`src/rtl/apb_cmd_arbiter_if.sv`:
```
// Command-port bundle between NUM_REQ requesters, the arbiter and apb_top.
interface apb_cmd_arbiter_if #(
  parameter int unsigned NUM_REQ = 2,
  parameter int unsigned ADDR_W  = 32,
  parameter int unsigned DATA_W  = 32
);
  localparam int unsigned STRB_W = DATA_W / 8;
  localparam int unsigned IDX_W  = (NUM_REQ > 1) ? $clog2(NUM_REQ) : 1;

  // requester side
  logic [NUM_REQ-1:0]        req_i;
  logic [NUM_REQ-1:0]        write_i;
  logic [NUM_REQ*ADDR_W-1:0] addr_i;
  logic [NUM_REQ*DATA_W-1:0] wdata_i;
  logic [NUM_REQ*STRB_W-1:0] strb_i;
  logic [NUM_REQ*3-1:0]      prot_i;
  logic [NUM_REQ-1:0]        ack_o;
  logic [DATA_W-1:0]         rdata_o;
  logic                      error_o;
  logic                      busy_o;
  logic [IDX_W-1:0]          gnt_idx_o;

  // apb_top command side
  logic                      start;
  logic                      write;
  logic [ADDR_W-1:0]         addr;
  logic [DATA_W-1:0]         wdata;
  logic [STRB_W-1:0]         strb;
  logic [2:0]                prot;
  logic [DATA_W-1:0]         rdata;
  logic                      done;
  logic                      error;

  // arbiter view
  modport slave (
    input  req_i, write_i, addr_i, wdata_i, strb_i, prot_i, rdata, done, error,
    output ack_o, rdata_o, error_o, busy_o, gnt_idx_o,
    output start, write, addr, wdata, strb, prot
  );

  // requesters plus apb_top view
  modport master (
    output req_i, write_i, addr_i, wdata_i, strb_i, prot_i, rdata, done, error,
    input  ack_o, rdata_o, error_o, busy_o, gnt_idx_o,
    input  start, write, addr, wdata, strb, prot
  );
endinterface

```
`src/rtl/apb_cmd_arbiter.sv`:
```
// Round-robin sharing of the apb_top command port among NUM_REQ requesters.
// One transfer at a time: IDLE -> ISSUE -> WAIT -> RESP -> DRAIN -> IDLE.
module apb_cmd_arbiter #(
  parameter int unsigned NUM_REQ = 2,
  parameter int unsigned ADDR_W  = 32,
  parameter int unsigned DATA_W  = 32
) (
  input logic              pclk,
  input logic              presetn,
  apb_cmd_arbiter_if.slave bus
);
  localparam int unsigned STRB_W = DATA_W / 8;
  localparam int unsigned IDX_W  = (NUM_REQ > 1) ? $clog2(NUM_REQ) : 1;

  typedef enum logic [2:0] {
    IDLE  = 3'd0,
    ISSUE = 3'd1,
    WAIT  = 3'd2,
    RESP  = 3'd3,
    DRAIN = 3'd4
  } state_t;

  state_t              state, state_d;
  logic [IDX_W-1:0]    rr, rr_d;
  logic [IDX_W-1:0]    gnt_d;
  logic [IDX_W-1:0]    win_idx, cand;
  logic                win_found;
  logic [NUM_REQ-1:0]  ack_d;
  logic                start_d, busy_d, write_d, error_d;
  logic [ADDR_W-1:0]   addr_d;
  logic [DATA_W-1:0]   wdata_d, rdata_d;
  logic [STRB_W-1:0]   strb_d;
  logic [2:0]          prot_d;

  logic [ADDR_W-1:0]   addr_arr  [NUM_REQ];
  logic [DATA_W-1:0]   wdata_arr [NUM_REQ];
  logic [STRB_W-1:0]   strb_arr  [NUM_REQ];
  logic [2:0]          prot_arr  [NUM_REQ];

  // Unflatten the per-requester command fields.
  for (genvar g = 0; g < NUM_REQ; g++) begin : g_slot
    assign addr_arr[g]  = bus.addr_i[g*ADDR_W +: ADDR_W];
    assign wdata_arr[g] = bus.wdata_i[g*DATA_W +: DATA_W];
    assign strb_arr[g]  = bus.strb_i[g*STRB_W +: STRB_W];
    assign prot_arr[g]  = bus.prot_i[g*3 +: 3];
  end

  // First requesting slot at or after the rr pointer, wrapping.
  always_comb begin
    win_found = 1'b0;
    win_idx   = '0;
    cand      = '0;
    for (int unsigned i = 0; i < NUM_REQ; i++) begin
      cand = IDX_W'((32'(rr) + i) % NUM_REQ);
      if (!win_found && bus.req_i[cand]) begin
        win_found = 1'b1;
        win_idx   = cand;
      end
    end
  end

  // Next state and next values of every registered output.
  always_comb begin
    state_d = state;
    rr_d    = rr;
    gnt_d   = bus.gnt_idx_o;
    start_d = 1'b0;
    ack_d   = '0;
    write_d = bus.write;
    addr_d  = bus.addr;
    wdata_d = bus.wdata;
    strb_d  = bus.strb;
    prot_d  = bus.prot;
    rdata_d = bus.rdata_o;
    error_d = bus.error_o;

    case (state)
      IDLE: begin
        if (win_found) begin
          state_d = ISSUE;
          gnt_d   = win_idx;
          start_d = 1'b1;
          write_d = bus.write_i[win_idx];
          addr_d  = addr_arr[win_idx];
          wdata_d = wdata_arr[win_idx];
          strb_d  = strb_arr[win_idx];
          prot_d  = prot_arr[win_idx];
        end
      end
      ISSUE: state_d = WAIT;
      WAIT: begin
        if (bus.done) begin
          state_d = RESP;
          rdata_d = bus.rdata;
          error_d = bus.error;
          ack_d   = NUM_REQ'(1) << bus.gnt_idx_o;
        end
      end
      RESP: begin
        state_d = DRAIN;
        rr_d    = IDX_W'((32'(bus.gnt_idx_o) + 1) % NUM_REQ);
      end
      // Hold off until a level-style done has dropped.
      DRAIN: begin
        if (!bus.done) state_d = IDLE;
      end
      default: state_d = IDLE;
    endcase

    busy_d = (state_d != IDLE);
  end

  // State, rr pointer and registered outputs.
  always_ff @(posedge pclk or negedge presetn) begin
    if (!presetn) begin
      state         <= IDLE;
      rr            <= '0;
      bus.gnt_idx_o <= '0;
      bus.start     <= 1'b0;
      bus.ack_o     <= '0;
      bus.busy_o    <= 1'b0;
      bus.write     <= 1'b0;
      bus.addr      <= '0;
      bus.wdata     <= '0;
      bus.strb      <= '0;
      bus.prot      <= '0;
      bus.rdata_o   <= '0;
      bus.error_o   <= 1'b0;
    end else begin
      state         <= state_d;
      rr            <= rr_d;
      bus.gnt_idx_o <= gnt_d;
      bus.start     <= start_d;
      bus.ack_o     <= ack_d;
      bus.busy_o    <= busy_d;
      bus.write     <= write_d;
      bus.addr      <= addr_d;
      bus.wdata     <= wdata_d;
      bus.strb      <= strb_d;
      bus.prot      <= prot_d;
      bus.rdata_o   <= rdata_d;
      bus.error_o   <= error_d;
    end
  end
endmodule
```
`src/flat_wrapper.sv`:
```
// flat-port wrapper written by rule: the top's interface ports become plain ports
module apb_cmd_arbiter_flat 
#(
  parameter int unsigned NUM_REQ = 2,
  parameter int unsigned ADDR_W  = 32,
  parameter int unsigned DATA_W  = 32
)
  (pclk, presetn, bus_req_i, bus_write_i, bus_addr_i, bus_wdata_i, bus_strb_i, bus_prot_i, bus_rdata, bus_done, bus_error, bus_ack_o, bus_rdata_o, bus_error_o, bus_busy_o, bus_gnt_idx_o, bus_start, bus_write, bus_addr, bus_wdata, bus_strb, bus_prot);
  apb_cmd_arbiter_if #(.NUM_REQ(NUM_REQ), .ADDR_W(ADDR_W), .DATA_W(DATA_W)) bus_i ();
  input logic pclk;
  input logic presetn;
  input wire logic [$bits(bus_i.req_i)-1:0] bus_req_i;
  input wire logic [$bits(bus_i.write_i)-1:0] bus_write_i;
  input wire logic [$bits(bus_i.addr_i)-1:0] bus_addr_i;
  input wire logic [$bits(bus_i.wdata_i)-1:0] bus_wdata_i;
  input wire logic [$bits(bus_i.strb_i)-1:0] bus_strb_i;
  input wire logic [$bits(bus_i.prot_i)-1:0] bus_prot_i;
  input wire logic [$bits(bus_i.rdata)-1:0] bus_rdata;
  input wire logic [$bits(bus_i.done)-1:0] bus_done;
  input wire logic [$bits(bus_i.error)-1:0] bus_error;
  output wire logic [$bits(bus_i.ack_o)-1:0] bus_ack_o;
  output wire logic [$bits(bus_i.rdata_o)-1:0] bus_rdata_o;
  output wire logic [$bits(bus_i.error_o)-1:0] bus_error_o;
  output wire logic [$bits(bus_i.busy_o)-1:0] bus_busy_o;
  output wire logic [$bits(bus_i.gnt_idx_o)-1:0] bus_gnt_idx_o;
  output wire logic [$bits(bus_i.start)-1:0] bus_start;
  output wire logic [$bits(bus_i.write)-1:0] bus_write;
  output wire logic [$bits(bus_i.addr)-1:0] bus_addr;
  output wire logic [$bits(bus_i.wdata)-1:0] bus_wdata;
  output wire logic [$bits(bus_i.strb)-1:0] bus_strb;
  output wire logic [$bits(bus_i.prot)-1:0] bus_prot;
  assign bus_i.req_i = bus_req_i;
  assign bus_i.write_i = bus_write_i;
  assign bus_i.addr_i = bus_addr_i;
  assign bus_i.wdata_i = bus_wdata_i;
  assign bus_i.strb_i = bus_strb_i;
  assign bus_i.prot_i = bus_prot_i;
  assign bus_i.rdata = bus_rdata;
  assign bus_i.done = bus_done;
  assign bus_i.error = bus_error;
  assign bus_ack_o = bus_i.ack_o;
  assign bus_rdata_o = bus_i.rdata_o;
  assign bus_error_o = bus_i.error_o;
  assign bus_busy_o = bus_i.busy_o;
  assign bus_gnt_idx_o = bus_i.gnt_idx_o;
  assign bus_start = bus_i.start;
  assign bus_write = bus_i.write;
  assign bus_addr = bus_i.addr;
  assign bus_wdata = bus_i.wdata;
  assign bus_strb = bus_i.strb;
  assign bus_prot = bus_i.prot;
  apb_cmd_arbiter #(.NUM_REQ(NUM_REQ), .ADDR_W(ADDR_W), .DATA_W(DATA_W)) u_core (.pclk(pclk), .presetn(presetn), .bus(bus_i));
endmodule
```
`config.mk`:
```
export PLATFORM = asap7
export DESIGN_NAME = apb_cmd_arbiter_flat
export DESIGN_NICKNAME = d
export VERILOG_FILES = /design/src/rtl/apb_cmd_arbiter_if.sv /design/src/rtl/apb_cmd_arbiter.sv /design/src/flat_wrapper.sv
export SDC_FILE = /design/constraint.sdc
export NUM_CORES = 1
export LEC_CHECK = 0
export BUFFER_PORTS_ARGS = -buffer_cell BUFx4_ASAP7_75t_R
export CAP_MARGIN = 20
export CORE_MARGIN = 1.5
export CORE_UTILIZATION = 41
export CORNER = TC
export CTS_CLUSTER_DIAMETER = 20
export DETAILED_ROUTE_END_ITERATION = 10
export PLACE_DENSITY = 0.66
export SKIP_LAST_GASP = 1
export SYNTH_ARGS = -nofsm -noshare
export SYNTH_HDL_FRONTEND = slang
export SYNTH_SLANG_ARGS = --single-unit
```
`constraint.sdc`:
```
# times in ps, capacitances in fF
create_clock -name pclk -period 450 [get_ports pclk]
set_input_delay 0 -clock pclk [delete_from_list [all_inputs] [get_ports pclk]]
set_output_delay 0 -clock pclk [all_outputs]
set_load 2 [all_outputs]
```
==> results.json, run 1 <==
{
  "chipHeight_um": 18.52,
  "postCtsSetupRepairBufs": 0,
  "final_net_count": 1744,
  "drt-m2-wl_mm": 1.046,
  "critical_path_arrival_ps": 424,
  "wl_m4_um": 451,
  "clock.fmax_mhz": 2782,
  "finClkSkew_ps": 5.429,
  "ys.warnings.count": 1,
  "tns_ps": 0,
  "cap_viol_max_count": 0,
  "dr.first_iter.drc_count": 247,
  "avgSynthCellArea_um2": 0.1466,
  "synthCells": 674,
  "wire_per_inst_um": 2.039,
  "failed_checks": "negative hold slack",
  "synth_ff_type": "DFFASRHQNx1_ASAP7_75t_R",
  "hold-path-endpoint": "u_core.bus.wdata[18]",
  "power.ir.vdd_worst_mv": 4.654,
  "grt_pass1_vias": 8795,
  "clock_tree_from_tritoncts": "done",
  "fin_crit_ps": 359.4,
  "grt_util_all_layers_pct": 10.75,
  "number_of_antenna_repair_diodes": 0,
  "finalWirelength_mm": 3.444,
  "number_of_register_bits_inferred_by_synthesis": 114,
  "clock_transition_at_the_registers_of_the_reported_paths_ps": 15,
  "hp-class": "input pin to flop",
  "detailroute.wirelength.m3_mm": 1.714,
  "hold_path_startpoint": "bus_wdata_i[50]",
  "std_cell_rows": 57,
  "hold_ws_ps": -19.05,
  "fill_cells": 1064,
  "global_route_wire_length_before_repair_mm": 4.671,
  "cts_buffers": 17,
  "io_buffer_count": 291,
  "drt_drc_violations_left": 0,
  "start_util_pct": 41.41,
  "detail_route.vias_per_cell": 6.240,
  "regToRegStartpoint": "u_core.state[2]",
  "globalplace.congestion": 0.5521,
  "htree_num_levels": 4,
  "dr_total_vias": 10540,
  "synthTopCellsByArea": "DFFASRHQNx1_ASAP7_75t_R 44%, OA31x2_ASAP7_75t_R 16%, AO21x1_ASAP7_75t_R 9.3%, OA21x2_ASAP7_75t_R 7.5%, AND3x1_ASAP7_75t_R 6.8%",
  "netlist.top_cell.by_area": "DFFASRHQNx1_ASAP7_75t_R",
  "post-route-worst-setup-slack_ps": 90.60,
  "maximum_number_of_pins_on_one_net_before_global_route_repair": 74,
  "post_synthesis_async_set_or_reset_flop_share_pct": 100.0,
  "ys_types": 21,
  "final_core_utilization_pct": 73.41,
  "finalCritPeriodShare_pct": 79.87,
  "top_level_ports": 292,
  "synth_largest_type_area_fraction_pct": 43.75,
  "final_layout_size_suffix_gt1_share_pct": 64.13,
  "cts.root.buffer_cell": "BUFx4_ASAP7_75t_R",
  "worstMarginPinSlew_ps": 268.3,
  "static-leakage-power_nw": 138.7,
  "post_synth_instance_area_um2": 98.78,
  "highest_layer": "M5",
  "timing.slew.headroom_pct": 16.17,
  "power.density_mw_per_mm2": 13070,
  "number_of_detailed_route_iterations_in_the_first_pass": 4,
  "report.final.hold_viol_count": 9,
  "drt.antenna.violating_nets": 0,
  "die_area_um2": 343.0,
  "largest_fanout_on_the_critical_path": 73,
  "placeableCoreArea_um2": 238.5,
  "worst_ep_required_time_ps": 514,
  "setup_violations": 0,
  "post-layout-total-power_mw": 2.288,
  "yosysMostFrequentCell": "INVx1_ASAP7_75t_R",
  "die-width_um": 18.52,
  "setup.worst_path.class": "flop to flop",
  "dp.final_hpwl_mm": 2.014,
  "min_path_cells": 4,
  "type_of_element_capturing_the_critical_path": "flop",
  "cts.path.max_buffers": 2,
  "syn_to_final_growth_pct": 77.26,
  "clock_sinks": 114,
  "synth.top_cells.by_count": "117 x INVx1_ASAP7_75t_R, 114 x DFFASRHQNx1_ASAP7_75t_R, 105 x AO21x1_ASAP7_75t_R, 77 x AND3x1_ASAP7_75t_R, 73 x OA21x2_ASAP7_75t_R",
  "reg2reg_path_depth": 5,
  "area.sequential_um2": 43.22,
  "multiInputGateArea_um2": 44.02,
  "r2r_setup_slack_ps": 91,
  "startpoint_type": "flop",
  "outcome": "complete, but fails checks",
  "globalRoute.totalOverflow": 0,
  "seq_area_frac_synth_pct": 43.75,
  "clkLatencyLatePin_ps": 84,
  "maxSlewViolCount": 0,
  "rsz0062_at_grt": "no",
  "worstReg2RegEnd": "u_core.bus.addr[22]",
  "cts-hold-fix-buffers": 237,
  "placement.setup.worst_slack_ps": 128.6
}
-- sequential cells by signal, summed over array words and instances, names as in the netlist --
name,flops
u_core.bus.rdata_o,32
u_core.rr,1
u_core.bus.start,1
u_core.state,3
u_core.bus.error_o,1
u_core.bus.gnt_idx_o,1
u_core.bus.write,1
u_core.bus.addr,32
u_core.bus.prot,3
u_core.bus.ack_o,2
u_core.bus.wdata,32
u_core.bus.strb,4
u_core.bus.busy_o,1
-- metal layers --
metal / vias to the layer above / track usage (%)
M2: 5530 / 20.90
M5: 0 / 6.069
M1: 3983 / -
M3: 822 / 20.61
M6: 0 / 0
M7: - / 0
M4: 205 / 5.608
-- metrics by stage --
step	area, µm²	std cells
6_report	175.1	1689
5_1_grt	175.1	1689
4_1_cts	154.5	1406
3_5_place_dp	131.7	1137
3_3_place_gp	131.7	1137
2_1_floorplan	103.7	787
-- where the power goes --
part | switching, mW | internal [mW]
sequential | 0.0513 | 0.526
clock | 0.147 | 0.189
combinational | 0.589 | 0.786
-- critical path, stage by stage (launching register included) --
cell	delay (ps)
DFFASRHQNx1_ASAP7_75t_R	92
AND3x1_ASAP7_75t_R	48
BUFx3_ASAP7_75t_R	85
AO21x1_ASAP7_75t_R	38
OA31x2_ASAP7_75t_R	29
BUFx2_ASAP7_75t_R	18
-- cell type report --
class	count	area share [%]
Tap cell	114	1.899
Clock inverter	13	0.9243
Timing Repair Buffer	822	39.39
Clock buffer	19	2.157
Inverter	118	2.964
Sequential cell	114	24.68
Tie cell	114	2.848
Multi-Input combinational cell	375	25.14
-- cell families after synthesis --
kind of cell	synth area share (%)
xor+xnor	0.1624
simple gates	11.50
buf+inv	11.65
other cells	0.04428
compound gates	32.90
flops	43.75
-- cell usage in the layout (no fill, tap or decap) --
cell type                 count
BUFx2_ASAP7_75t_R           519
BUFx4_ASAP7_75t_R           292
INVx1_ASAP7_75t_R           116
DFFASRHQNx1_ASAP7_75t_R     114
TIEHIx1_ASAP7_75t_R         114
AO21x1_ASAP7_75t_R          105
AND3x1_ASAP7_75t_R           77
OA21x2_ASAP7_75t_R           73
OA31x2_ASAP7_75t_R           72
AND4x1_ASAP7_75t_R           33
BUFx10_ASAP7_75t_R           19
BUFx3_ASAP7_75t_R             7
INVx5_ASAP7_75t_R             6
AND2x2_ASAP7_75t_R            5
INVx3_ASAP7_75t_R             5
BUFx6f_ASAP7_75t_R            3
OR2x2_ASAP7_75t_R             2
INVx2_ASAP7_75t_R             2
OR4x1_ASAP7_75t_R             2
NAND2x1_ASAP7_75t_R           2
CKINVDCx5p33_ASAP7_75t_R      2
NAND2x2_ASAP7_75t_R           1
XOR2x2_ASAP7_75t_R            1
OR5x1_ASAP7_75t_R             1
AOI21x1_ASAP7_75t_R           1
BUFx8_ASAP7_75t_R             1
-- worst max path at each step --
stage                                from              endpoint  slack (ps)
after global routing      u_core.state[2]   u_core.bus.addr[22]          83
after floorplan           u_core.state[1]   u_core.bus.wdata[1]         221
after CTS                 u_core.state[2]  u_core.bus.wdata[12]         109
final                     u_core.state[2]   u_core.bus.addr[22]          91
after global placement    u_core.state[2]  u_core.bus.wdata[10]         132
after detailed placement  u_core.state[2]   u_core.bus.wdata[8]         129
Power figures use the tool's default switching activity.
==> run 2: changes to the inputs <==
Clock period 450 ps to 370 ps, I/O delays scaled along.
==> results.json, run 2 (synthesis gave the netlist of run 1 again) <==
{
  "clock_tree_from_tritoncts": "done",
  "maxSlewViolCount": 0,
  "crit_start": "u_core.state[2]",
  "finalCritPeriodShare_pct": 88.30,
  "layout.cells.most_common": "BUFx2_ASAP7_75t_R",
  "postCtsSetupRepairBufs": 0,
  "worstMarginPinSlew_ps": 213.3,
  "top_level_ports": 292,
  "io_buffer_count": 291,
  "clock.fmax_mhz": 3061,
  "rsz0062_at_grt": "no",
  "reg2reg_path_depth": 5,
  "worstReg2RegEnd": "u_core.bus.addr[28]",
  "maximum_number_of_pins_on_one_net_before_global_route_repair": 80,
  "tns_ps": 0,
  "finalWirelength_mm": 3.461,
  "startpoint_type": "flop",
  "chipHeight_um": 18.52,
  "finClkSkew_ps": 6.239,
  "setup_violations": 0,
  "number_of_antenna_repair_diodes": 0,
  "final_net_count": 1752,
  "global_route_wire_length_before_repair_mm": 4.659,
  "fin_crit_ps": 326.7,
  "clkLatencyLatePin_ps": 85,
  "critical_path_arrival_ps": 392,
  "r2r_setup_slack_ps": 43,
  "dp.cells": 1142,
  "dr_total_vias": 10603,
  "detail_route.vias_per_cell": 6.248,
  "regToRegStartpoint": "u_core.state[2]",
  "wire_per_inst_um": 2.039,
  "final_layout_size_suffix_gt1_share_pct": 64.31,
  "outcome": "complete, but fails checks",
  "drt.antenna.violating_nets": 0,
  "report.final.hold_viol_count": 10,
  "layoutNonFillerInstCount": 1697,
  "syn_to_final_growth_pct": 77.64,
  "most-common-layout-cells": "522 x BUFx2_ASAP7_75t_R, 292 x BUFx4_ASAP7_75t_R, 116 x INVx1_ASAP7_75t_R",
  "std_cell_rows": 57,
  "number_of_detailed_route_iterations_in_the_first_pass": 4,
  "die-width_um": 18.52,
  "htree_num_levels": 4,
  "setup.worst_path.class": "flop to flop",
  "dr.first_iter.drc_count": 199,
  "grt_util_all_layers_pct": 10.61,
  "cts_buffers": 17,
  "hp-class": "input pin to flop",
  "grt_pass1_vias": 8869,
  "cap_viol_max_count": 0,
  "clock_sinks": 114,
  "dp.final_hpwl_mm": 2.026,
  "globalplace.congestion": 0.5457,
  "timing.critical_path.to": "u_core.bus.addr[28]",
  "post-route-worst-setup-slack_ps": 43.27,
  "power.density_mw_per_mm2": 15880,
  "cts.root.buffer_cell": "BUFx4_ASAP7_75t_R",
  "layout_top_registers": "u_core.bus.addr x32, u_core.bus.rdata_o x32, u_core.bus.wdata x32",
  "placement.setup.worst_slack_ps": 82.22,
  "type_of_element_capturing_the_critical_path": "flop",
  "globalRoute.totalOverflow": 0,
  "die_area_um2": 343.0,
  "drt_drc_violations_left": 0,
  "cts.path.max_buffers": 2,
  "post-layout-total-power_mw": 2.787,
  "clock_transition_at_the_registers_of_the_reported_paths_ps": 15,
  "worst_ep_required_time_ps": 435,
  "power.ir.vdd_worst_mv": 6.724,
  "start_util_pct": 41.41,
  "hold_ws_ps": -19.90,
  "timing.slew.headroom_pct": 33.33,
  "failed_checks": "negative hold slack",
  "placeableCoreArea_um2": 238.5,
  "largest_fanout_on_the_critical_path": 33,
  "static-leakage-power_nw": 139.4
}
run 2: through the flow:
stage               area [µm²]  utilization (%)
finish                   175.5            73.57
global route             175.5            73.57
CTS                      154.8            64.89
detailed placement       132.2            55.42
global placement         132.2            55.42
floorplan                103.7                -
run 2: cell type report:
class                           instances  area [µm²]
Sequential cell                       114       43.22
Multi-Input combinational cell        375       44.02
Timing Repair Buffer                  830       69.68
Clock buffer                           18       3.572
Tie cell                              114       4.986
Inverter                              118       5.190
Fill cell                            1061       63.04
Clock inverter                         14       1.487
Tap cell                              114       3.324
run 2: report_power, final:
group / internal, mW / switching, mW / leakage (nW)
Sequential: 0.640 / 0.0626 / 20.5
Combinational: 0.964 / 0.723 / 112
Clock: 0.220 / 0.178 / 6.86
run 2: layer usage:
layer	wire length (µm)	track usage [%]	vias up
M5	233	6.232	0
M7	0	0	-
M3	1689	19.88	844
M2	1079	21.05	5563
M6	0	0	0
M4	459	5.461	197
M1	-	-	3999
run 2: repair_timing:
action / in CTS / in global routing
hold buffers: 239 / 284
setup endpoints to repair: 0 / 0
hold endpoints to repair: 190 / 75
run 2: worst max-delay path, stage by stage (launching register included):
cell	delay (ps)
DFFASRHQNx1_ASAP7_75t_R	90
AND3x1_ASAP7_75t_R	38
NAND2x2_ASAP7_75t_R	43
BUFx6f_ASAP7_75t_R	44
OA31x2_ASAP7_75t_R	49
BUFx2_ASAP7_75t_R	18
run 2: worst min-delay path by stage:
stage | from | to | depth (start not counted)
global route | bus_strb_i[4] | u_core.bus.strb[0] | 4
floorplan | presetn | u_core.bus.ack_o[0] | 0
global placement | bus_rdata[29] | u_core.bus.rdata_o[29] | 3
finish | bus_strb_i[4] | u_core.bus.strb[0] | 4
detailed placement | bus_rdata[30] | u_core.bus.rdata_o[30] | 3
CTS | bus_strb_i[1] | u_core.bus.strb[1] | 3
==> run 3: changes to the inputs <==
Settings changed: CTS_BUF_LIST from default to BUFx8_ASAP7_75t_R.
==> results.json, run 3 (synthesis gave the netlist of run 1 again) <==
{
  "layout.cells.most_common": "BUFx2_ASAP7_75t_R",
  "cpMaxStageDelayCell": "DFFASRHQNx1_ASAP7_75t_R",
  "post-layout-total-power_mw": 2.663,
  "worst-path-buf-inv": 2,
  "cts_buffers": 17,
  "wire_per_inst_um": 2.084,
  "placeableCoreArea_um2": 238.5,
  "timing.critical_path.to": "u_core.bus.wdata[3]",
  "cp_slowest_stage_delay_ps": 91,
  "clkLatencyLatePin_ps": 63,
  "detailroute.wirelength.m3_mm": 1.501,
  "postCtsSetupRepairBufs": 0,
  "htree_num_levels": 4,
  "timing.slew.headroom_pct": 32.15,
  "layout_top_registers": "u_core.bus.addr x32, u_core.bus.rdata_o x32, u_core.bus.wdata x32",
  "critical-path-top-delay-family": "flip-flops",
  "finClkSkew_ps": 4.315,
  "tns_ps": 0,
  "cts.root.buffer_cell": "BUFx8_ASAP7_75t_R",
  "hold_ws_ps": 0.7042,
  "std_cell_rows": 57,
  "regToRegStartpoint": "u_core.state[2]",
  "dp.final_hpwl_mm": 2.026,
  "report.final.hold_viol_count": 0,
  "io_buffer_count": 291,
  "globalplace.congestion": 0.5457,
  "finalWirelength_mm": 3.190,
  "dr_total_vias": 9727,
  "globalRoute.totalOverflow": 0,
  "die-width_um": 18.52,
  "outcome": "completed",
  "worstMarginPinSlew_ps": 217.1,
  "clock.fmax_mhz": 3131,
  "worstReg2RegEnd": "u_core.bus.wdata[3]",
  "startpoint_type": "flop",
  "number_of_antenna_repair_diodes": 0,
  "fin_crit_ps": 319.4,
  "setup_violations": 0,
  "start_util_pct": 41.41,
  "drt-m2-wl_mm": 1.014,
  "most-common-layout-cells": "357 x BUFx2_ASAP7_75t_R, 291 x BUFx4_ASAP7_75t_R, 116 x INVx1_ASAP7_75t_R",
  "worstSetupPathDepth": 5,
  "number_of_detailed_route_iterations_in_the_first_pass": 3,
  "largest_fanout_on_the_critical_path": 73,
  "reg2reg_path_depth": 5,
  "place_area_um2": 132.2,
  "global_route_wire_length_before_repair_mm": 4.643,
  "top_level_ports": 292,
  "power.ir.vdd_worst_mv": 7.017,
  "detail_route.vias_per_cell": 6.353,
  "type_of_element_capturing_the_critical_path": "flop",
  "cts-resized-gates": 0,
  "clock_tree_from_tritoncts": "done",
  "maximum_number_of_pins_on_one_net_before_global_route_repair": 74,
  "die_area_um2": 343.0,
  "final_net_count": 1586,
  "static-leakage-power_nw": 124.2,
  "clock_sinks": 114,
  "timing.critical_path.cells": "AND3x1 > BUFx6f > AO21x1 > OA31x2 > BUFx2",
  "critical_path_arrival_ps": 366,
  "finalCritPeriodShare_pct": 86.32,
  "grt_pass1_vias": 8771,
  "r2r_setup_slack_ps": 51,
  "worst_ep_required_time_ps": 416,
  "maxSlewViolCount": 0,
  "finalInstanceArea_um2": 162.7,
  "dr.first_iter.drc_count": 243,
  "clock_transition_at_the_registers_of_the_reported_paths_ps": 16,
  "crit_start": "u_core.state[2]",
  "drt_drc_violations_left": 0,
  "cap_viol_max_count": 0,
  "power.density_mw_per_mm2": 16370,
  "syn_to_final_growth_pct": 64.74,
  "drt.antenna.violating_nets": 0,
  "wl_m4_um": 431,
  "setup.worst_path.class": "flop to flop",
  "cts-hold-fix-buffers": 236,
  "hp-class": "input pin to async pin",
  "cts.path.max_buffers": 2,
  "chipHeight_um": 18.52,
  "rsz0062_at_grt": "no",
  "grt_util_all_layers_pct": 10.58,
  "final_layout_size_suffix_gt1_share_pct": 60.13
}
run 3: layout make-up:
| class | count | area [µm²] |
|---|---|---|
| tap | 114 | 3.324 |
| multi-input combinational | 375 | 44.02 |
| timing repair buffer | 664 | 57.47 |
| clock buffer | 17 | 2.974 |
| inverter | 118 | 5.190 |
| tie | 114 | 4.986 |
| fill | 1156 | 75.79 |
| clock inverter | 15 | 1.545 |
| sequential | 114 | 43.22 |
run 3: worst min path at each step:
| stage | startpoint | to | slack [ps] | cells after the start |
|---|---|---|---|---|
| after floorplan | presetn | u_core.bus.ack_o[0] | -21 | 0 |
| after global placement | bus_rdata[29] | u_core.bus.rdata_o[29] | 45 | 3 |
| after detailed placement | bus_rdata[30] | u_core.bus.rdata_o[30] | 46 | 3 |
| after CTS | bus_wdata_i[57] | u_core.bus.wdata[25] | -18 | 3 |
| after global routing | bus_done | u_core.state[0] | 0.7 | 4 |
| final | presetn | u_core.bus.addr[13] | 0.7 | 4 |
run 3: tightest hold or removal path: stages:
cell and delay, ps:
BUFx2_ASAP7_75t_R 13, BUFx2_ASAP7_75t_R 15, BUFx2_ASAP7_75t_R 15, BUFx4_ASAP7_75t_R 45
run 3: power by group:
group	total [mW]	internal (mW)	switching (mW)
combinational	1.62	0.920	0.696
clock	0.346	0.176	0.170
sequential	0.701	0.640	0.0617
run 3: through the flow:
step / setup WS [ps] / util, % / std cells
finish: 50.62 / 68.23 / 1531
global route: 49.02 / 68.23 / 1531
CTS: 62.24 / 64.53 / 1410
detailed placement: 82.22 / 55.42 / 1142
global placement: 84.78 / 55.42 / 1142
floorplan: 141.0 / - / 787
run 3: metal layers:
layer / global-route usage (%) / up-vias / part of all wire (%)
M7: 0 / - / 0
M2: 20.91 / 5105 / 32
M5: 6.034 / 0 / 7.6
M3: 19.84 / 771 / 47
M6: 0 / 0 / 0
M1: - / 3667 / -
M4: 5.688 / 184 / 14
